File: src/rtl/fp_mul_result_buffer.sv
// Registered FIFO stage behind the combinational FP multiplier, with sticky exception flags.
// Optional saturating event counters are built when FP_MUL_RESULT_STATS_EN is defined.
module fp_mul_result_buffer #(
    parameter int EXPONENT_WIDTH = 8,
    parameter int MANTISSA_WIDTH = 23,
    parameter int FIFO_DEPTH     = 4,
    parameter int STAT_WIDTH     = 16
) (
    input  logic                                  clk,
    input  logic                                  rst,
    input  logic                                  in_valid,
    output logic                                  in_ready,
    input  logic [EXPONENT_WIDTH+MANTISSA_WIDTH:0] in_result,
    input  logic                                  in_underflow,
    input  logic                                  in_overflow,
    input  logic                                  in_invalid,
    output logic                                  out_valid,
    input  logic                                  out_ready,
    output logic [EXPONENT_WIDTH+MANTISSA_WIDTH:0] out_result,
    output logic [2:0]                            out_flags,
    input  logic                                  flush,
    input  logic                                  flags_clear,
`ifdef FP_MUL_RESULT_STATS_EN
    output logic [STAT_WIDTH-1:0]                 stat_result_count,
    output logic [STAT_WIDTH-1:0]                 stat_overflow_count,
    output logic [STAT_WIDTH-1:0]                 stat_underflow_count,
    output logic [STAT_WIDTH-1:0]                 stat_invalid_count,
`endif
    output logic [2:0]                            sticky_flags
);

    localparam int FW = EXPONENT_WIDTH + MANTISSA_WIDTH + 1;
    localparam int AW = $clog2(FIFO_DEPTH);
    localparam logic [AW:0] DEPTH_CNT = (AW+1)'(FIFO_DEPTH);

    logic [FW+2:0] mem [FIFO_DEPTH];
    logic [AW-1:0] wr_ptr;
    logic [AW-1:0] rd_ptr;
    logic [AW:0]   count;
    logic          full;
    logic          empty;
    logic          push;
    logic          pop;
    logic [2:0]    in_flags;

    assign in_flags  = {in_invalid, in_overflow, in_underflow};
    assign full      = (count == DEPTH_CNT);
    assign empty     = (count == '0);
    assign in_ready  = !full && !rst && !flush;
    assign out_valid = !empty;
    assign push      = in_valid && in_ready;
    assign pop       = out_valid && out_ready && !flush;

    // Head is read straight from the array, so it stays put until popped.
    assign out_result = mem[rd_ptr][FW-1:0];
    assign out_flags  = mem[rd_ptr][FW+2:FW];

    always_ff @(posedge clk) begin
        if (rst) begin
            wr_ptr <= '0;
            rd_ptr <= '0;
            count  <= '0;
        end else if (flush) begin
            wr_ptr <= '0;
            rd_ptr <= '0;
            count  <= '0;
        end else begin
            if (push) wr_ptr <= wr_ptr + AW'(1);
            if (pop)  rd_ptr <= rd_ptr + AW'(1);
            case ({push, pop})
                2'b10:   count <= count + (AW+1)'(1);
                2'b01:   count <= count - (AW+1)'(1);
                default: count <= count;
            endcase
        end
    end

    always_ff @(posedge clk) begin
        if (push) mem[wr_ptr] <= {in_flags, in_result};
    end

    // Clear applies before the same-cycle push sets new flags.
    always_ff @(posedge clk) begin
        if (rst) begin
            sticky_flags <= '0;
        end else if (flags_clear) begin
            sticky_flags <= push ? in_flags : 3'b000;
        end else if (push) begin
            sticky_flags <= sticky_flags | in_flags;
        end
    end

`ifdef FP_MUL_RESULT_STATS_EN
    function automatic logic [STAT_WIDTH-1:0] sat_inc(input logic [STAT_WIDTH-1:0] v);
        return (&v) ? v : v + STAT_WIDTH'(1);
    endfunction

    always_ff @(posedge clk) begin
        if (rst) begin
            stat_result_count    <= '0;
            stat_overflow_count  <= '0;
            stat_underflow_count <= '0;
            stat_invalid_count   <= '0;
        end else if (flags_clear) begin
            stat_result_count    <= STAT_WIDTH'(push);
            stat_overflow_count  <= STAT_WIDTH'(push && in_overflow);
            stat_underflow_count <= STAT_WIDTH'(push && in_underflow);
            stat_invalid_count   <= STAT_WIDTH'(push && in_invalid);
        end else if (push) begin
            stat_result_count <= sat_inc(stat_result_count);
            if (in_overflow)  stat_overflow_count  <= sat_inc(stat_overflow_count);
            if (in_underflow) stat_underflow_count <= sat_inc(stat_underflow_count);
            if (in_invalid)   stat_invalid_count   <= sat_inc(stat_invalid_count);
        end
    end
`else
    localparam int unused_stat_width = STAT_WIDTH;
`endif

endmodule

File: config.mk
export PLATFORM = ihp-sg13g2
export DESIGN_NAME = fp_mul_result_buffer
export DESIGN_NICKNAME = d
export VERILOG_FILES = /design/src/rtl/fp_mul_result_buffer.sv
export SDC_FILE = /design/constraint.sdc
export NUM_CORES = 1
export LEC_CHECK = 0
export CORE_ASPECT_RATIO = 2
export CORE_MARGIN = 20
export CORE_UTILIZATION = 50
export DETAILED_ROUTE_END_ITERATION = 8
export DONT_BUFFER_PORTS = 1
export PLACE_DENSITY = 0.65
export SLEW_MARGIN = 20
export SYNTH_ARGS = -nofsm -noshare
export SYNTH_HDL_FRONTEND = slang
export SYNTH_SLANG_ARGS = --single-unit
File: constraint.sdc
create_clock -name clk -period 2.2 [get_ports clk]
set_input_delay 0.44 -clock clk [delete_from_list [all_inputs] [get_ports clk]]
set_output_delay 0.44 -clock clk [all_outputs]
set_load 0.05 [all_outputs]
==> results.md, run 1 <==
* Final HPWL DP at 15000 um
* WL/cell at 32.3 um
* Cell chain of the critical path: buf_2, buf_2, mux4_1
* Core area at 23800 sq um
* Setup Viol. Count Final at 0
* Largest area contributor in the netlist: dfrbpq_1
* Fmax at 515 MHz
* Status: complete, but fails checks
* Top FF cell, synth: dfrbpq_1
* Starting DRT DRC Count at 113
* Placed inst area at 13200 sq um
* Hold buffers post-CTS at 0
* Final wirelength at 20200 um
* CTS Buffer Depth at 3
* Failing checks: max-fanout violations
* Cell area after synthesis at 12300 sq um
* Worst Setup End Kind: output port
* 1st-pass router iterations at 4
* DIE AREA at 39400 sq um
* Layout Nets at 661
* Max_cap viols at 0
* Worst rel slew slack at 85.9%
* CP bufs+invs at 2
* Final ANT Viol Nets at 0
* GRT Total Usage at 7.20%
* N_taps at 0
* CP max FO at 6
* Clock Latency Late Sink at 0.36 ns
* Minimum clock period at 1.94 ns
* Post-synth cell types at 27
* Via count at 3648
* Ports at 81
* Setup bufs post-CTS at 0
* Drt drc at 0
* Seq/Total Area, Yosys at 60.7%
* Initial antenna violation count at 0
* Finished layout cell area at 14800 sq um
* Crit path largest cell delay at 0.42 ns
* Starting Density at 51.6%
* # rows at 57
* Crit Path Class: reg2out
* H-tree depth at 5
* Syn-to-layout area delta at 20.6%
* Die width at 151 um
* Synth Instances at 410
* Area contributors post-synth: dfrbpq_1 (61%), mux2_1 (21%), mux4_1 (11%)
* Cts repair resizes at 0
* RePlAce Congestion at 0.529
* Final worst-path cycle share at 88.2%
* Reg clk slew, reported paths at 0.03 ns
* Overflow after GRT at 0
* CTS tree: built
* Clock Root Buffer: buf_8
* Crit-path leading delay family: buffers and inverters
* Most common cell on crit path: buf_2
* Number of global-route vias before repair at 4100
* Synth top area share at 60.7%
* First-pass GRT wire length at 30900 um
* RSZ-0062 raised after global routing: no
* Largest net degree at the start of global routing at 17
* Antenna diodes at 0
* Register bit total from synthesis at 152
* Leakage at 667 nW
* Worst setup SP type: flop
* DRT Metal2 WL at 11400 um
* Port Buffer Count at 0
* Crit-path slowest cell: mux4_1
* Die height at 262 um
* Commonest cells after routing, fill and taps aside: dfrbpq_1 (152), tiehi (152), mux2_1 (140)
* Slew Viols, Final at 0
* Clk sink count at 152
* Pwr dens at 527 nW/um^2
* Pins over their fanout limit at 1
* Setup_tns at 0 ns
* Setup Skew at 0.00374 ns
* Mapped Avg Cell Area at 29.9 sq um
* Min-Delay Path Class: in2reg
* Placed cell count at 569
* Num CTS Buffers at 49
* Metal4 wire len at 144 um
* Count of non-filler cells in the finished layout at 626
* Final hold slack at 0.128 ns
* Synth warn at 1
* Maximum vdd ir drop at 4230 uV
* Metal3 wire length at 8710 um
* Crit path required time at 1.76 ns
* Critical path arrival at 1.50 ns
* Worst Max-Slew Pin Slew at 0.354 ns
* Proportion of layout cells with a drive suffix above 1 at 9.58%
* Number of vias per cell at 5.83
* Fill cell count at 1114
* Hold Vio Cnt, Final at 0
==> cell families after synthesis <==
family / count (synthesis) / share of synthesized area (%)
multiplexers: 175 / 31.6
flip-flops: 152 / 60.7
AND/OR/NAND/NOR: 31 / 2.40
AO/OA/AOI/OAI: 15 / 1.27
buffers and inverters: 34 / 3.77
other: 1 / 0.0592
XOR/XNOR: 2 / 0.237
==> per-layer routing <==
metal	share of wire (%)	up-vias	GRT usage (%)
Metal4	0.71	0	0.0793
Metal5	0	-	0
Metal1	-	1973	-
Metal3	43	26	11.1
Metal2	56	1649	18.3
==> per-stage QoR <==
| step | utilization (%) | worst slack, ns | power [mW] |
|---|---|---|---|
| detailed placement | 55.7 | 0.506 | 4.72 |
| CTS | 62.2 | 0.211 | 7.84 |
| global placement | 55.7 | 0.514 | 4.71 |
| floorplan | - | 0.705 | 4.64 |
| global route | 62.2 | 0.175 | 8.01 |
| finish | 62.2 | 0.260 | 7.80 |
==> cell usage after synthesis (5+ instances only) <==
library cell / count
dfrbpq_1: 152
mux2_1: 140
mux4_1: 35
buf_4: 11
buf_1: 8
a21oi_1: 7
buf_2: 7
nand3_1: 6
nand2b_1: 5
nand4_1: 5
==> state kept, by name, indices dropped and copies added (netlist names), named ones only <==
| name | count |
|---|---|
| sticky_flags | 3 |
| count | 3 |
| mem | 140 |
| rd_ptr | 2 |
| wr_ptr | 2 |
==> path summary, 6_finish.rpt <==
kind              slack (ns)      start  cells past startpoint         endpoint
setup / recovery        0.26       flop                      3    out_result[6]
hold reg to reg         0.31  mem[1][5]                      1        mem[1][5]
hold / removal          0.13        rst                      1  sticky_flags[2]
setup reg to reg        0.75   count[2]                      6       mem[0][21]
==> cell type report <==
type                            instances  area (sq um)  share of cell area, %
Clock buffer                           49          1500                   10.2
Clock inverter                          8          43.5                  0.294
Inverter                                4          21.8                  0.147
Multi-Input combinational cell        223          4350                   29.4
Sequential cell                       152          7450                   50.3
Tie cell                              152          1100                   7.46
Timing Repair Buffer                   38           325                   2.19
==> power by group <==
part           internal, mW  total, mW  switching, mW
combinational         0.222      0.582          0.360
sequential             4.03       4.11         0.0791
clock                  2.16       3.11          0.944
Power figures use the tool's default switching activity.
==> run 2, diff against run 1 <==
CORE_MARGIN = default   (was 20)
PLACE_DENSITY = 0.67   (was 0.65)
==> run 2 against run 1 <==
Count of clock-buffer cells in the layout unchanged. Largest cell class unchanged. Flip-flop and latch count unchanged. Sequential share of layout area about the same. Wire length down 3.4%. The flow still finishes with violations (max-fanout violations). Critical endpoint is now out_result[21]. Final cell count down 0.16%.
==> results.md, run 2 (same netlist as run 1, synthesis figures left out) <==
* Ports at 81 (unchanged)
* H-tree depth at 5 (unchanged)
* N_taps at 0 (unchanged)
* Crit Path Class: reg2out
* DIE AREA at 37400 sq um (-5.2%)
* Clock Root Buffer: buf_8
* Number of global-route vias before repair at 4110 (+0.24%)
* Reg clk slew, reported paths at 0.03 ns (about the same)
* Max FFs per register at 140 (unchanged)
* Max_cap viols at 0 (unchanged)
* Setup Skew at 0.0392 ns (+0.0354 ns)
* Proportion of layout cells with a drive suffix above 1 at 9.92% (+0.34 points)
* Final hold slack at 0.104 ns (-0.0242 ns)
* CTS tree: built
* Via count at 3623 (-0.69%)
* CTS Buffer Depth at 3 (unchanged)
* CP max FO at 8 (+2)
* Crit path required time at 1.76 ns (about the same)
* Starting Density at 50.7% (-0.89 points)
* Setup_tns at 0 ns (unchanged)
* Worst Max-Slew Pin Slew at 0.317 ns (-0.0376 ns)
* Top reg by flops: mem
* Syn-to-layout area delta at 20.7% (about the same)
* Antenna diodes at 0 (unchanged)
* Fill cell count at 1134 (+1.8%)
* DRT Metal2 WL at 11000 um (-3.7%)
* Starting DRT DRC Count at 169 (+50%)
* Worst setup SP type: flop
* Drt drc at 0 (unchanged)
* Leakage at 696 nW (+4.4%)
* Port Buffer Count at 0 (unchanged)
* Clk sink count at 152 (unchanged)
* Layout Nets at 660 (-0.15%)
* Pwr dens at 527 nW/um^2 (about the same)
* WL/cell at 31.3 um (-3.3%)
* 1st-pass router iterations at 4 (unchanged)
* Core area at 24200 sq um (+1.8%)
* Final worst-path cycle share at 88.5% (+0.28 points)
* # rows at 58 (+1.8%)
* Final HPWL DP at 14500 um (-3.5%)
* RePlAce Congestion at 0.520 (-1.7%)
* Worst Setup EP: out_result[21]
* Largest registers: mem x140, count x3, sticky_flags x3
* Worst Setup End Kind: output port
* Final wirelength at 19500 um (-3.4%)
* Failing checks: max-fanout violations
* Clock Latency Late Sink at 0.39 ns (+0.03 ns)
* Num CTS Buffers at 49 (unchanged)
* Min-Delay Path Class: in2reg
* RR Startpoint: count[0]
* Maximum vdd ir drop at 5900 uV (+40%)
* Worst rel slew slack at 87.4% (+1.5 points)
* Setup Viol. Count Final at 0 (unchanged)
* Commonest cells after routing, fill and taps aside: dfrbpq_1 (152), tiehi (152), mux2_1 (140)
* RSZ-0062 raised after global routing: no
* Metal3 wire length at 8500 um (-2.4%)
* Reg2reg path depth at 6 (unchanged)
* Minimum clock period at 1.95 ns (+0.00608 ns)
* Count of non-filler cells in the finished layout at 625 (-0.16%)
* Hold Vio Cnt, Final at 0 (unchanged)
* Register area at 7450 sq um (unchanged)
* Metal4 wire len at 76 um (-47%)
* Status: complete, but fails checks
* Multi-input gate area at 4350 sq um (unchanged)
* Die width at 146 um (-3.3%)
* Overflow after GRT at 0 (unchanged)
* Placed cell count at 567 (-0.35%)
* Number of vias per cell at 5.80 (-0.53%)
* R2r endpoint: mem[2][33]
* Final ANT Viol Nets at 0 (unchanged)
* Reg2Reg Setup Slack at 0.75 ns (about the same)
* Die height at 257 um (-1.9%)
* Pins over their fanout limit at 1 (unchanged)
* Fmax at 514 MHz (-0.31%)
* GRT Total Usage at 7.38% (+0.18 points)
* Slew Viols, Final at 0 (unchanged)
* Largest net degree at the start of global routing at 17 (unchanged)
* Initial antenna violation count at 0 (unchanged)
* First-pass GRT wire length at 30200 um (-2.2%)
* Critical path arrival at 1.51 ns (about the same)
## run 2: changes by cell type in the layout (fill, tap and decap cells not counted)
cell,previous run,this run
dlygate4sd3_1,0,1
buf_2,6,7
buf_4,3,4
buf_1,28,24
## run 2: worst min-delay path by stage
stage / depth (start not counted) / startpoint / to
final: 1 / rst / sticky_flags[2]
after global routing: 1 / rst / sticky_flags[2]
after CTS: 1 / rst / sticky_flags[2]
after detailed placement: 1 / mem[1][21] / mem[1][21]
after global placement: 1 / mem[3][3] / mem[3][3]
after floorplan: 2 / wr_ptr[1] / wr_ptr[1]
## run 2: layer usage
metal / part of all wire [%] / track usage [%] / vias up
Metal5: 0 / 0 / -
Metal4: 0.39 / 0 / 0
Metal3: 44 / 11.2 / 19
Metal2: 56 / 19.3 / 1642
Metal1: - / - / 1962
## run 2: layout make-up
| class | instances | area share, % |
|---|---|---|
| tie | 152 | 7.45 |
| clock inverter | 8 | 0.294 |
| clock buffer | 49 | 10.2 |
| sequential | 152 | 50.3 |
| inverter | 4 | 0.147 |
| multi-input combinational | 223 | 29.4 |
| timing repair buffer | 37 | 2.27 |
## run 2: repair_timing
action,CTS,global route
hold endpoints to repair,0,1
gates resized for setup,0,0
hold buffers,0,1
setup buffers,0,0
## run 2: power breakdown
part	internal (mW)	switching, mW
logic	0.223	0.355
registers	4.03	0.0766
clock network	2.17	0.950
total	6.42	1.38
## run 2: per-stage QoR
| stage | total power, mW | worst slack [ns] | utilization (%) | cell area (sq um) |
|---|---|---|---|---|
| after global placement | 4.70 | 0.501 | 54.7 | 13200 |
| after global routing | 8.05 | 0.0595 | 61.2 | 14800 |
| final | 7.80 | 0.254 | 61.2 | 14800 |
| after detailed placement | 4.72 | 0.469 | 54.7 | 13200 |
| after CTS | 7.84 | 0.202 | 61.1 | 14800 |
| after floorplan | 4.64 | 0.705 | - | 13400 |
## run 2: worst max-delay path, cell delays in order, from the launching register on
cell and delay, ns:
dfrbpq_1 0.33, buf_4 0.25, buf_8 0.14, mux4_1 0.39
